## src/rtl/chrono_counter_if.sv

```systemverilog
// Control and display bus of the stopwatch/timer core.
// The master side drives the control pulses and presets; the slave side returns time, lap and status.
interface chrono_counter_if #(
  parameter int HOURS_W = 4
);
  logic               start_stop;
  logic               clear;
  logic               load;
  logic               mode;
  logic               lap;
  logic [HOURS_W-1:0] pre_h;
  logic [5:0]         pre_m;
  logic [5:0]         pre_s;
  logic [9:0]         pre_ms;

  logic [HOURS_W-1:0] hours;
  logic [5:0]         minutes;
  logic [5:0]         seconds;
  logic [9:0]         milliseconds;
  logic               running;
  logic [HOURS_W-1:0] lap_h;
  logic [5:0]         lap_m;
  logic [5:0]         lap_s;
  logic [9:0]         lap_ms;
  logic               lap_valid;
  logic               done;
  logic               overflow;

  modport master (
    output start_stop, clear, load, mode, lap, pre_h, pre_m, pre_s, pre_ms,
    input  hours, minutes, seconds, milliseconds, running,
           lap_h, lap_m, lap_s, lap_ms, lap_valid, done, overflow
  );

  modport slave (
    input  start_stop, clear, load, mode, lap, pre_h, pre_m, pre_s, pre_ms,
    output hours, minutes, seconds, milliseconds, running,
           lap_h, lap_m, lap_s, lap_ms, lap_valid, done, overflow
  );
endinterface

```

## src/rtl/chrono_counter.sv

```systemverilog
// Stopwatch / countdown timer core: prescaled 1 ms tick, h:m:s:ms counter,
// run/stop, clear, saturating preset load and lap capture.
module chrono_counter #(
  parameter int TICK_DIV  = 1000,
  parameter int HOURS_W   = 4,
  parameter int MAX_HOURS = 10
) (
  input logic             clk,
  input logic             reset,
  chrono_counter_if.slave bus
);
  localparam int                 PW         = (TICK_DIV > 1) ? $clog2(TICK_DIV) : 1;
  localparam logic [PW-1:0]      PRESC_LAST = PW'(TICK_DIV - 1);
  localparam logic [HOURS_W-1:0] H_LAST     = HOURS_W'(MAX_HOURS - 1);

  typedef enum logic {ST_STOPPED, ST_RUNNING} run_state_t;

  run_state_t         state, state_n;
  logic [PW-1:0]      presc, presc_n;
  logic [HOURS_W-1:0] h_q, h_n;
  logic [5:0]         m_q, m_n, s_q, s_n;
  logic [9:0]         ms_q, ms_n;
  logic               done_q, done_n, ovf_q, ovf_n;
  logic [HOURS_W-1:0] lap_h_q;
  logic [5:0]         lap_m_q, lap_s_q;
  logic [9:0]         lap_ms_q;
  logic               lap_valid_q;
  logic               tick, is_zero;

  // Next-state and next-time computation; priority clear > load > start_stop/tick.
  always_comb begin
    tick    = (state == ST_RUNNING) && (presc == PRESC_LAST);
    is_zero = (h_q == '0) && (m_q == '0) && (s_q == '0) && (ms_q == '0);
    state_n = state;
    presc_n = '0;
    h_n     = h_q;
    m_n     = m_q;
    s_n     = s_q;
    ms_n    = ms_q;
    done_n  = 1'b0;
    ovf_n   = 1'b0;

    if (state == ST_RUNNING) presc_n = tick ? '0 : presc + PW'(1);

    if (bus.clear) begin
      state_n = ST_STOPPED;
      presc_n = '0;
      h_n     = '0;
      m_n     = '0;
      s_n     = '0;
      ms_n    = '0;
    end else if (bus.load && state == ST_STOPPED) begin
      h_n  = (bus.pre_h  > H_LAST) ? H_LAST : bus.pre_h;
      m_n  = (bus.pre_m  > 6'd59)  ? 6'd59  : bus.pre_m;
      s_n  = (bus.pre_s  > 6'd59)  ? 6'd59  : bus.pre_s;
      ms_n = (bus.pre_ms > 10'd999) ? 10'd999 : bus.pre_ms;
    end else begin
      // A load while running falls through here, so it neither blocks start_stop nor the tick.
      if (tick) begin
        if (!bus.mode) begin
          if (ms_q == 10'd999) begin
            ms_n = '0;
            if (s_q == 6'd59) begin
              s_n = '0;
              if (m_q == 6'd59) begin
                m_n = '0;
                if (h_q == H_LAST) begin
                  h_n   = '0;
                  ovf_n = 1'b1;
                end else begin
                  h_n = h_q + HOURS_W'(1);
                end
              end else begin
                m_n = m_q + 6'd1;
              end
            end else begin
              s_n = s_q + 6'd1;
            end
          end else begin
            ms_n = ms_q + 10'd1;
          end
        end else begin
          // A down tick from 0.001 (or from zero after a mid-run mode flip) lands on zero and stops.
          if (h_q == '0 && m_q == '0 && s_q == '0 && ms_q <= 10'd1) begin
            ms_n    = '0;
            done_n  = 1'b1;
            state_n = ST_STOPPED;
          end else if (ms_q == '0) begin
            ms_n = 10'd999;
            if (s_q == '0) begin
              s_n = 6'd59;
              if (m_q == '0) begin
                m_n = 6'd59;
                h_n = h_q - HOURS_W'(1);
              end else begin
                m_n = m_q - 6'd1;
              end
            end else begin
              s_n = s_q - 6'd1;
            end
          end else begin
            ms_n = ms_q - 10'd1;
          end
        end
      end
      if (bus.start_stop) begin
        if (state == ST_RUNNING) state_n = ST_STOPPED;
        else if (!(bus.mode && is_zero)) state_n = ST_RUNNING;
      end
    end
  end

  // State, prescaler, time and status pulse registers.
  always_ff @(posedge clk) begin
    if (reset) begin
      state  <= ST_STOPPED;
      presc  <= '0;
      h_q    <= '0;
      m_q    <= '0;
      s_q    <= '0;
      ms_q   <= '0;
      done_q <= 1'b0;
      ovf_q  <= 1'b0;
    end else begin
      state  <= state_n;
      presc  <= presc_n;
      h_q    <= h_n;
      m_q    <= m_n;
      s_q    <= s_n;
      ms_q   <= ms_n;
      done_q <= done_n;
      ovf_q  <= ovf_n;
    end
  end

  // Lap capture of the pre-tick value, with a one-cycle valid pulse.
  always_ff @(posedge clk) begin
    if (reset) begin
      lap_h_q     <= '0;
      lap_m_q     <= '0;
      lap_s_q     <= '0;
      lap_ms_q    <= '0;
      lap_valid_q <= 1'b0;
    end else begin
      lap_valid_q <= bus.lap;
      if (bus.lap) begin
        lap_h_q  <= h_q;
        lap_m_q  <= m_q;
        lap_s_q  <= s_q;
        lap_ms_q <= ms_q;
      end
    end
  end

  assign bus.hours        = h_q;
  assign bus.minutes      = m_q;
  assign bus.seconds      = s_q;
  assign bus.milliseconds = ms_q;
  assign bus.running      = (state == ST_RUNNING);
  assign bus.lap_h        = lap_h_q;
  assign bus.lap_m        = lap_m_q;
  assign bus.lap_s        = lap_s_q;
  assign bus.lap_ms       = lap_ms_q;
  assign bus.lap_valid    = lap_valid_q;
  assign bus.done         = done_q;
  assign bus.overflow     = ovf_q;
endmodule

```

## src/flat_wrapper.sv

```systemverilog
// flat-port wrapper written by rule: the top's interface ports become plain ports
module chrono_counter_flat 
#(
  parameter int TICK_DIV  = 1000,
  parameter int HOURS_W   = 4,
  parameter int MAX_HOURS = 10
)
  (clk, reset, bus_start_stop, bus_clear, bus_load, bus_mode, bus_lap, bus_pre_h, bus_pre_m, bus_pre_s, bus_pre_ms, bus_hours, bus_minutes, bus_seconds, bus_milliseconds, bus_running, bus_lap_h, bus_lap_m, bus_lap_s, bus_lap_ms, bus_lap_valid, bus_done, bus_overflow);
  chrono_counter_if #(.HOURS_W(HOURS_W)) bus_i ();
  input logic clk;
  input logic reset;
  input wire logic [$bits(bus_i.start_stop)-1:0] bus_start_stop;
  input wire logic [$bits(bus_i.clear)-1:0] bus_clear;
  input wire logic [$bits(bus_i.load)-1:0] bus_load;
  input wire logic [$bits(bus_i.mode)-1:0] bus_mode;
  input wire logic [$bits(bus_i.lap)-1:0] bus_lap;
  input wire logic [$bits(bus_i.pre_h)-1:0] bus_pre_h;
  input wire logic [$bits(bus_i.pre_m)-1:0] bus_pre_m;
  input wire logic [$bits(bus_i.pre_s)-1:0] bus_pre_s;
  input wire logic [$bits(bus_i.pre_ms)-1:0] bus_pre_ms;
  output wire logic [$bits(bus_i.hours)-1:0] bus_hours;
  output wire logic [$bits(bus_i.minutes)-1:0] bus_minutes;
  output wire logic [$bits(bus_i.seconds)-1:0] bus_seconds;
  output wire logic [$bits(bus_i.milliseconds)-1:0] bus_milliseconds;
  output wire logic [$bits(bus_i.running)-1:0] bus_running;
  output wire logic [$bits(bus_i.lap_h)-1:0] bus_lap_h;
  output wire logic [$bits(bus_i.lap_m)-1:0] bus_lap_m;
  output wire logic [$bits(bus_i.lap_s)-1:0] bus_lap_s;
  output wire logic [$bits(bus_i.lap_ms)-1:0] bus_lap_ms;
  output wire logic [$bits(bus_i.lap_valid)-1:0] bus_lap_valid;
  output wire logic [$bits(bus_i.done)-1:0] bus_done;
  output wire logic [$bits(bus_i.overflow)-1:0] bus_overflow;
  assign bus_i.start_stop = bus_start_stop;
  assign bus_i.clear = bus_clear;
  assign bus_i.load = bus_load;
  assign bus_i.mode = bus_mode;
  assign bus_i.lap = bus_lap;
  assign bus_i.pre_h = bus_pre_h;
  assign bus_i.pre_m = bus_pre_m;
  assign bus_i.pre_s = bus_pre_s;
  assign bus_i.pre_ms = bus_pre_ms;
  assign bus_hours = bus_i.hours;
  assign bus_minutes = bus_i.minutes;
  assign bus_seconds = bus_i.seconds;
  assign bus_milliseconds = bus_i.milliseconds;
  assign bus_running = bus_i.running;
  assign bus_lap_h = bus_i.lap_h;
  assign bus_lap_m = bus_i.lap_m;
  assign bus_lap_s = bus_i.lap_s;
  assign bus_lap_ms = bus_i.lap_ms;
  assign bus_lap_valid = bus_i.lap_valid;
  assign bus_done = bus_i.done;
  assign bus_overflow = bus_i.overflow;
  chrono_counter #(.TICK_DIV(TICK_DIV), .HOURS_W(HOURS_W), .MAX_HOURS(MAX_HOURS)) u_core (.clk(clk), .reset(reset), .bus(bus_i));
endmodule
```

## config.mk

```make
export PLATFORM = asap7
export DESIGN_NAME = chrono_counter_flat
export DESIGN_NICKNAME = d
export VERILOG_FILES = /design/src/rtl/chrono_counter_if.sv /design/src/rtl/chrono_counter.sv /design/src/flat_wrapper.sv
export SDC_FILE = /design/constraint.sdc
export NUM_CORES = 1
export LEC_CHECK = 0
export ABC_CLOCK_PERIOD_IN_PS = 630
export BUFFER_PORTS_ARGS = -buffer_cell BUFx3_ASAP7_75t_R
export CAP_MARGIN = 30
export CORE_UTILIZATION = 50
export CORNER = TC
export DETAILED_ROUTE_END_ITERATION = 16
export GPL_TIMING_DRIVEN = 0
export PLACE_DENSITY = 0.74
export SYNTH_ARGS = -nofsm -noshare
export SYNTH_HDL_FRONTEND = slang
export SYNTH_SLANG_ARGS = --single-unit
```

## constraint.sdc

```tcl
# times in ps, capacitances in fF
create_clock -name clk -period 630 [get_ports clk]
set_clock_uncertainty 5 [all_clocks]
set_input_delay 31.5 -clock clk [delete_from_list [all_inputs] [get_ports clk]]
set_output_delay 31.5 -clock clk [all_outputs]
set_load 1 [all_outputs]
```

==> flow_metrics.tcl, run 1 <==
set metrics [dict create \
    setup_violations 0 \
    maxCapViolCount 0 \
    clock-sinks 66 \
    clock_path_buffers 2 \
    reg2reg_from "u_core.bus.minutes[2]" \
    async_flop_share_pct 0 \
    postCtsSetupRepairBufs 0 \
    wl_per_cell_um 2.20 \
    power_uw 333 \
    grt_first_pass_wirelength_mm 2.41 \
    required_ps 676 \
    synth_nets 544 \
    combPwrFrac_pct 24.7 \
    core_region_area_um2 119 \
    synth_cells 511 \
    max_freq_mhz 2780 \
    die-area_um2 171 \
    hold_end "u_core.bus.milliseconds[8]" \
    cts_tree "built" \
    hold_start "bus_pre_ms[8]" \
    gp_congestion 0.569 \
    power_leakage_nw 70.3 \
    startpoint "u_core.bus.minutes[2]" \
    ios 89 \
    synthTopCellsByArea "DFFHQNx1, OA211x2, NAND2x1, INVx1, AO21x1" \
    drc_errors 0 \
    cp_data_arrival_time_ps 406 \
    r2r-end "u_core.bus.hours[1]" \
    m2Wirelength_um 593 \
    synth.avg_cell_area_um2 0.120 \
    drt-total-wl_mm 1.53 \
    drtIter0Drc 185 \
    rrSetupSlack_ps 271 \
    m3_length_um 687 \
    diodes 0 \
    yosys.area.top_type_share_pct 31.4 \
    switching_share_pct 28.1 \
    row_count 40 \
    synth_common_cells "DFFHQNx1, INVx1, NAND2x1" \
    die_w_um 13.1 \
    slew_headroom_pct 75.8 \
    yosysMostFrequentCell "DFFHQNx1" \
    hold_viol 0 \
    synth-compound-area-share_pct 25.7 \
    route.vias.total 5276 \
    antenna_left 0 \
    hold_path_class "in2reg" \
    worstRegToRegCells 7 \
    final_cells 697 \
    power_density_nw_per_um2 4510 \
    netSwitchingPower_uw 93.5 \
    post-place-cells 676 \
    end_kind "register" \
    via_per_inst 7.57 \
    ctsRootBufferMaster "BUFx4" \
    portBuffers 85 \
    seqCellArea_um2 19.2 \
    gr-total-overflow 0 \
    hold_depth 3 \
    synth-xor-area-share_pct 5.49 \
    cp_max_fo 10 \
    status "completed" \
    wl_m4_um 178 \
    htree_levels 3 \
    clkTransAtPathRegs_ps 25 \
    power.internal_uw 239 \
    cp.buffers_inverters 1 \
    syn_area_um2 61.3 \
    track_usage_pct 11.1 \
    synth_comb_area_leader "simple AND/OR/NAND/NOR gates" \
    grt_start_max_net_pins 13 \
    finalSetupTns_ps 0 \
    layout.nets 645 \
    dp_hpwl_mm 1.15 \
    path_cells "AND4x1 > AND3x1 > AO31x2 > AOI211x1 > BUFx3 > NAND2x1 > OA211x2" \
    worstMarginPinSlew_ps 77.5 \
    synth_simple_gate_area_share_pct 27.5 \
    dr.pass1.iters 4 \
    ir_worst_vdd_uv 2400 \
    p_seq_share_pct 39.4 \
    fin_crit_sh_pct 57.1 \
    fin_crit_ps 359 \
    ys_ff_latch 66 \
    start_kind "register" \
    path_delay_family "simple AND/OR/NAND/NOR gates" \
    ys_warn_count 1 \
    rsz0062_at_grt "no" \
    nFillCells 670 \
    clk_latency_ps 64 \
    area_growth_pct 20.4 \
    p_clk_share_pct 35.9 \
    numCtsBuffers 9 \
    initial_core_util_pct 51.5 \
    synth_top_cell_by_area "DFFHQNx1" \
    critical_path_class "reg2reg" \
    multiInputGateArea_um2 36.0 \
    fin_util_pct 62.0 \
    drive_above_1_share_pct 43.8 \
    synth_adder_area_share_pct 0 \
    finalMaxSlewViolations 0 \
    yosys.cell_types.count 33 \
    cp_slowest_cell "DFFHQNx1" \
    yosysSeqAreaShare_pct 31.4 \
    die_h_um 13.1 \
    synth_flop_cell "DFFHQNx1" \
    max_stage_delay_ps 81 \
    grt_pass1_vias 4857 \
]
==> through the flow <==
stage / setup WS [ps] / cell area, um2 / hold WS (ps)
2_1_floorplan: 301 / 61.3 / 43.2
6_report: 271 / 73.8 / 4.93
4_1_cts: 277 / 73.7 / 0.211
3_5_place_dp: 281 / 71.1 / 60.7
5_1_grt: 263 / 73.8 / 1.62
3_3_place_gp: 281 / 71.1 / 59.8
==> cells by family (layout without fill, tap and decap cells) <==
group,count (synthesis),after routing
xor+xnor,21,21
flops,66,66
compound gates,136,136
buf+inv,107,213
simple gates,181,181
==> metal layers <==
metal  vias to the layer above  GRT usage (%)  part of all wire, %
M1                        1998              -                    -
M2                        2762           27.1                   39
M3                         436           20.3                   45
M4                          80           3.33                   12
M5                           0           3.96                  4.5
M6                           0              0                    0
M7                           -              0                    0
==> worst register-to-register path: cells and delay by family (launching register included) <==
family / cells / stage delay, ps
flops: 1 / 81
buf+inv: 1 / 34
simple gates: 3 / 133
compound gates: 3 / 93
==> cells in the final DEF (no fill, tap or decap), types with 2 or more instances in the layout <==
cell,count
DFFHQNx1,66
AO221x1,8
BUFx2,37
OR5x1,4
NAND2x1,47
AO33x2,2
AO21x1,32
NOR2x1,12
XOR2x2,4
OA211x2,41
AND2x2,27
AO31x2,3
OR2x2,11
INVx1,65
BUFx4,9
AOI21x1,8
OR3x1,19
AO32x1,14
NOR3x1,5
BUFx24,2
AO222x2,2
OAI21x1,5
OA21x2,14
AOI211x1,3
OR4x1,5
XNOR2x2,17
AND4x1,13
AO22x1,2
AND5x1,7
BUFx4f,2
BUFx3,94
AND3x1,30
INVx3,2
==> power groups by stage <==
stage / Combinational, mW / Sequential, mW / Clock (mW)
after detailed placement: 0.0809 / 0.136 / 0
after floorplan: 0.0616 / 0.136 / 0
after global routing: 0.0857 / 0.131 / 0.124
after global placement: 0.0804 / 0.136 / 0
final: 0.0823 / 0.131 / 0.119
after CTS: 0.0817 / 0.131 / 0.120
==> worst max-delay path by stage <==
stage / endpoint / slack, ps / cells after the start
floorplan: u_core.bus.hours[0] / 301 / 8
global placement: u_core.bus.hours[1] / 281 / 7
detailed placement: u_core.bus.hours[3] / 281 / 7
CTS: u_core.bus.hours[1] / 277 / 7
global route: u_core.bus.hours[1] / 263 / 7
finish: u_core.bus.hours[1] / 271 / 7
==> state kept, by name (all words and copies together), names as in the netlist <==
signal,flops
u_core.bus.done,1
u_core.bus.hours,4
u_core.bus.lap_h,4
u_core.bus.lap_m,6
u_core.bus.lap_ms,10
u_core.bus.lap_s,6
u_core.bus.lap_valid,1
u_core.bus.milliseconds,10
u_core.bus.minutes,6
u_core.bus.overflow,1
u_core.bus.running,1
u_core.bus.seconds,6
u_core.presc,10
==> repair_timing <==
action / 4_1_cts / 5_1_grt
endpoints found under the setup margin: 0 / 0
hold buffers: 4 / 1
resized for setup: 0 / 0
hold endpoints to repair: 3 / 1
==> area by class of cell <==
cell class                      instances  area share, %
Buffer                                 42           4.39
Clock buffer                           13           2.86
Clock inverter                          3          0.356
Inverter                               65           3.85
Multi-Input combinational cell        338           48.7
Sequential cell                        66           26.1
Tap cell                               80           3.16
Timing Repair Buffer                   90           10.6
No activity file was read; power rests on OpenSTA's default activity.
==> inputs of run 2 (changes only) <==
--- a/config.mk
+++ b/config.mk
@@ -5,7 +5,8 @@
 export SDC_FILE = /design/constraint.sdc
 export NUM_CORES = 1
 export LEC_CHECK = 0
-export ABC_CLOCK_PERIOD_IN_PS = 630
+export ABC_AREA = 1
+export ABC_CLOCK_PERIOD_IN_PS = 350
 export BUFFER_PORTS_ARGS = -buffer_cell BUFx3_ASAP7_75t_R
 export CAP_MARGIN = 30
 export CORE_UTILIZATION = 50
==> constraint.sdc (replaced) <==
# times in ps, capacitances in fF
create_clock -name clk -period 350 [get_ports clk]
set_clock_uncertainty 5 [all_clocks]
set_input_delay 17.5 -clock clk [delete_from_list [all_inputs] [get_ports clk]]
set_output_delay 17.5 -clock clk [all_outputs]
set_load 1 [all_outputs]
==> run 2 against run 1 <==
Hold slack worse by 0.47 ps. Synthesized area rose by 5.8%. Synthesized cell count is 9.6% higher. First-iteration DRC count down 60%. Total power is 69% higher. Register-to-register slack lost 250 ps. Count of clock-buffer cells in the layout up 3. Flip-flop and latch count is the same.
==> flow_metrics.tcl, run 2 <==
set metrics [dict create \
    clk_latency_ps 63 \
    wl_per_cell_um 1.91 \
    ir_worst_vdd_uv 2350 \
    rrSetupSlack_ps 19 \
    maxCapViolCount 0 \
    htree_levels 3 \
    synth_flop_cell "DFFHQNx1" \
    setup_violations 0 \
    hold_viol 0 \
    preCtsSetupSlack_ps 19.6 \
    synth_top_cell_by_area "DFFHQNx1" \
    synth.avg_cell_area_um2 0.116 \
    layout_commonest_cell "BUFx3" \
    grt_pass1_vias 4923 \
    via_per_inst 6.68 \
    ys_warn_count 1 \
    power.internal_uw 393 \
    start_kind "register" \
    finalSetupTns_ps 0 \
    syn_area_um2 64.9 \
    synth-compound-area-share_pct 29.8 \
    dr.pass1.iters 4 \
    slew_headroom_pct 72.7 \
    yosysMostFrequentCell "INVx1" \
    worstRegToRegCells 9 \
    cp_data_arrival_time_ps 377 \
    combPwrFrac_pct 27.5 \
    grt_start_max_net_pins 11 \
    required_ps 396 \
    track_usage_pct 10.5 \
    numCtsBuffers 9 \
    drt-total-wl_mm 1.48 \
    diodes 0 \
    clock_path_buffers 2 \
    area_growth_pct 21.6 \
    yosysSeqAreaShare_pct 29.7 \
    clkTransAtPathRegs_ps 22 \
    hold_depth 5 \
    p_seq_share_pct 42.3 \
    antenna_left 0 \
    row_count 41 \
    fin_crit_ps 331 \
    synth_simple_gate_area_share_pct 26.3 \
    hold_path_class "in2reg" \
    power_leakage_nw 72.3 \
    ys_ff_latch 66 \
    yosys.area.top_type_share_pct 29.7 \
    nFillCells 742 \
    path_cells "NAND2x1 > NOR2x1 > NAND2x1 > NOR2x1 > AOI21x1 > OAI21x1 > BUFx4f > AOI21x1 > OA21x2" \
    layout.nets 721 \
    max_stage_delay_ps 68 \
    synth_common_cells "INVx1, DFFHQNx1, OA21x2" \
    critical_path_class "reg2reg" \
    portBuffers 86 \
    core_region_area_um2 126 \
    grt_first_pass_wirelength_mm 2.38 \
    cp_slowest_cell "DFFHQNx1" \
    synthTopCellsByArea "DFFHQNx1, OA21x2, NAND2x1, AOI21x1, NOR2x1" \
    synth_nets 593 \
    clock-sinks 66 \
    power_density_nw_per_um2 7120 \
    async_flop_share_pct 0 \
    postCtsSetupRepairBufs 0 \
    ctsRootBufferMaster "BUFx4" \
    layout_common_cells "BUFx3, INVx1, OA21x2, DFFHQNx1, NAND2x1" \
    fin_crit_sh_pct 94.5 \
    ios 89 \
    setup_ws_ps 19.2 \
    synth_comb_area_leader "compound AO/OA/AOI/OAI gates" \
    max_freq_mhz 3020 \
    status "completed" \
    worstMarginPinSlew_ps 87.3 \
    synth-xor-area-share_pct 5.19 \
    netSwitchingPower_uw 168 \
    yosys.cell_types.count 33 \
    die-area_um2 179 \
    die_h_um 13.4 \
    cts_tree "built" \
    switching_share_pct 29.9 \
    drive_above_1_share_pct 40.1 \
    power_uw 561 \
    synth_adder_area_share_pct 0 \
    gp_congestion 0.576 \
    drtIter0Drc 74 \
    rsz0062_at_grt "no" \
    end_kind "register" \
    finalMaxSlewViolations 0 \
    route.vias.total 5175 \
    gr-total-overflow 0 \
    synth_cells 560 \
    dp_hpwl_mm 1.15 \
    cp_max_fo 10 \
    p_clk_share_pct 30.2 \
    initial_core_util_pct 51.7 \
    die_w_um 13.4 \
    drc_errors 0 \
]
run 2: cell count changes after synthesis, moves of 15 or more:
| cell | before | now |
|---|---|---|
| OA21x2 | 14 | 66 |
| AOI21x1 | 8 | 41 |
| INVx1 | 65 | 87 |
| XNOR2x2 | 17 | 0 |
| OAI21x1 | 5 | 26 |
| OA211x2 | 41 | 1 |
| XOR2x2 | 4 | 21 |
| BUFx2 | 32 | 14 |
| AND3x1 | 30 | 15 |
| NOR2x1 | 12 | 54 |
run 2: final cells by class:
cell class / count / area, um2 / area share (%)
well taps: 82 / 2.39 / 3.03
inverters: 94 / 4.23 / 5.36
repair buffers: 117 / 9.78 / 12.4
plain buffers: 20 / 1.63 / 2.07
clock buffers: 16 / 1.82 / 2.31
multi-input cells: 380 / 39.8 / 50.4
flip-flops and latches: 66 / 19.2 / 24.4
run 2: routing by layer:
layer | track usage, % | up-vias | wire length, um
M1 | - | 2067 | -
M3 | 20.8 | 290 | 715
M2 | 23.7 | 2744 | 578
M4 | 2.74 | 72 | 121
M6 | 0 | 0 | 2
M5 | 3.89 | 2 | 62
M7 | 0 | - | 0
run 2: power groups by stage:
stage	Combinational (mW)	Clock [mW]	Sequential (mW)
after global routing	0.162	0.179	0.238
after floorplan	0.113	0	0.246
after detailed placement	0.148	0	0.247
final	0.155	0.169	0.238
after CTS	0.154	0.171	0.238
after global placement	0.146	0	0.246
run 2: final timing paths:
check / from / to
worst min register to register: u_core.presc[8] / u_core.presc[8]
worst max register to register: u_core.bus.minutes[0] / u_core.bus.seconds[4]
worst min-delay path: bus_pre_s[5] / u_core.bus.seconds[5]
worst max-delay path: u_core.bus.minutes[0] / u_core.bus.seconds[4]
run 2: through the flow:
| stage | area (um2) | hold slack, ps | cells | util, % |
|---|---|---|---|---|
| 6_report | 78.9 | 4.46 | 775 | 62.8 |
| 3_5_place_dp | 74.8 | 29.8 | 728 | 59.6 |
| 2_1_floorplan | 64.9 | 9.91 | 560 | - |
| 3_3_place_gp | 74.8 | 28.5 | 728 | 59.6 |
| 4_1_cts | 78.9 | 2.53 | 775 | 62.8 |
| 5_1_grt | 78.9 | 1.76 | 775 | 62.8 |
run 2: timing repair:
item | 4_1_cts | 5_1_grt
endpoints found under the hold margin | 20 | 0
hold buffers | 31 | 0
endpoints found under the setup margin | 0 | 0
gates resized for setup | 0 | 0
run 2: logic make-up (layout without fill, tap and decap cells):
kind of cell / count (synthesis) / count (layout)
xor+xnor: 21 / 21
simple gates: 180 / 180
compound gates: 179 / 179
buf+inv: 114 / 247
flops: 66 / 66
run 2: critical path, delay by kind of cell (launching register included):
kind,cells,cell delay [ps]
flops,1,68
compound gates,4,89
buf+inv,1,41
simple gates,4,111
==> inputs of run 3 (changes only) <==
--- a/config.mk
+++ b/config.mk
@@ -12,7 +12,6 @@
 export CORE_UTILIZATION = 50
 export CORNER = TC
 export DETAILED_ROUTE_END_ITERATION = 16
-export GPL_TIMING_DRIVEN = 0
 export PLACE_DENSITY = 0.74
 export SYNTH_ARGS = -nofsm -noshare
 export SYNTH_HDL_FRONTEND = slang
==> run 3 against run 2 <==
First-iteration DRC count shrank 8.1%. Total power shrank 2.5%. Worst setup slack gained 17 ps. Routed wire length shrank 3.9%. Flip-flop and latch count is the same. Non-clock buffer count shrank 9. Clock power shrank 7%. Hold slack lost 2.1 ps. Highest routed layer is now M5. Die area is the same. Core utilization shrank 0.64 points. Cell area shrank 1.0%.
==> flow_metrics.tcl, run 3 (same netlist as run 2, synthesis figures left out) <==
set metrics [dict create \
    status "completed" \
    setup_violations 0 \
    critical_path_class "reg2reg" \
    hold_depth 5 \
    die_w_um 13.4 \
    hold_viol 0 \
    start_kind "register" \
    setup_ws_ps 36.5 \
    portBuffers 88 \
    hold_start "bus_pre_ms[4]" \
    cp_data_arrival_time_ps 365 \
    clkTransAtPathRegs_ps 21 \
    required_ps 401 \
    fin_crit_sh_pct 89.6 \
    reg2reg_from "u_core.bus.seconds[1]" \
    placed_area_um2 74.3 \
    layout_common_cells "BUFx3, INVx1, OA21x2, DFFHQNx1, NAND2x1" \
    grt_first_pass_wirelength_mm 2.28 \
    track_usage_pct 9.97 \
    htree_levels 3 \
    hold_end "u_core.bus.milliseconds[4]" \
    rsz0062_at_grt "no" \
    gr-total-overflow 0 \
    core_region_area_um2 126 \
    antenna_left 0 \
    drtIter0Drc 68 \
    clk_latency_ps 63 \
    route.vias.total 5126 \
    hold_path_class "in2reg" \
    dr.pass1.iters 3 \
    drt-total-wl_mm 1.42 \
    clock-sinks 66 \
    numCtsBuffers 9 \
    preCtsSetupSlack_ps 38.4 \
    power_uw 547 \
    clock_path_buffers 2 \
    rrSetupSlack_ps 37 \
    finalSetupTns_ps 0 \
    cts_tree "built" \
    ios 89 \
    ir_worst_vdd_uv 2410 \
    area_growth_pct 20.3 \
    drc_errors 0 \
    r2r-end "u_core.bus.minutes[4]" \
    final_design_area_no_fill_um2 78.1 \
    gp_congestion 0.578 \
    end_kind "register" \
    layout_commonest_cell "BUFx3" \
    drive_above_1_share_pct 39.2 \
    initial_core_util_pct 51.7 \
    worstRegToRegCells 10 \
    ctsRootBufferMaster "BUFx4" \
    finalMaxSlewViolations 0 \
    fin_crit_ps 313 \
    max_freq_mhz 3190 \
    layout.nets 712 \
    die_h_um 13.4 \
    grt_start_max_net_pins 28 \
    power_leakage_nw 71.5 \
    maxCapViolCount 0 \
    cts_resized 0 \
    grt_pass1_vias 4893 \
    die-area_um2 179 \
    slew_headroom_pct 39.9 \
    startpoint "u_core.bus.seconds[1]" \
    power_density_nw_per_um2 7010 \
    via_per_inst 6.70 \
    cp_max_fo 7 \
    dp_hpwl_mm 1.11 \
    diodes 0 \
    worstMarginPinSlew_ps 192 \
    row_count 41 \
    wl_per_cell_um 1.86 \
]
## run 3: changes by cell type in the layout (fill, tap and decap cells not counted)
cell | previous run | this run
BUFx10 | 2 | 1
BUFx2 | 47 | 31
BUFx3 | 90 | 97
BUFx4f | 4 | 3
INVx3 | 1 | 2
## run 3: critical path, cell delays in order, from the launching register on
cell and delay [ps]:
DFFHQNx1 73, NAND2x2 28, NOR2x1 18, NAND2x1 22, NOR2x1 28, INVx1 22
AOI21x1 22, INVx3 27, NOR2x2 28, NAND2x1 19, AOI21x1 11
## run 3: stage by stage
stage | cells | utilization [%] | hold WS (ps)
after detailed placement | 720 | 59.2 | 28.6
after CTS | 765 | 62.2 | 0.346
after global placement | 720 | 59.2 | 28.3
after floorplan | 560 | - | 9.91
final | 765 | 62.2 | 2.32
after global routing | 765 | 62.2 | 0.273
## run 3: worst max-delay path by stage
stage / end / slack (ps) / cells past startpoint
after floorplan: u_core.bus.seconds[0] / 47 / 9
after global placement: u_core.bus.minutes[0] / 45 / 10
after detailed placement: u_core.bus.milliseconds[8] / 38 / 9
after CTS: u_core.bus.hours[0] / 38 / 10
after global routing: u_core.bus.minutes[0] / 22 / 10
final: u_core.bus.minutes[4] / 37 / 10
## run 3: area by class of cell
type                    count  area, um2
clock buffers              14       1.55
clock inverters             1     0.0729
fillers                   699       47.5
inverters                  94       4.23
multi-input cells         380       39.8
flip-flops and latches     66       19.2
well taps                  82       2.39
repair buffers            128       10.8
## run 3: repair_timing
action	in CTS	in global routing
hold buffers	30	0
setup buffers	0	0
endpoints found under the hold margin	20	0
## run 3: where the power goes
part | internal, mW | total (mW) | switching [mW]
combinational | 0.0702 | 0.152 | 0.0820
clock | 0.0775 | 0.157 | 0.0798
sequential | 0.232 | 0.238 | 0.00605
## run 3: metal layers
metal,share of wire [%],wire length (um),GRT usage (%)
M7,0,0,0
M6,0,0,0
M5,4.4,62,3.89
M4,7.8,111,2.61
M3,47,674,19.9
M2,40,575,22.2
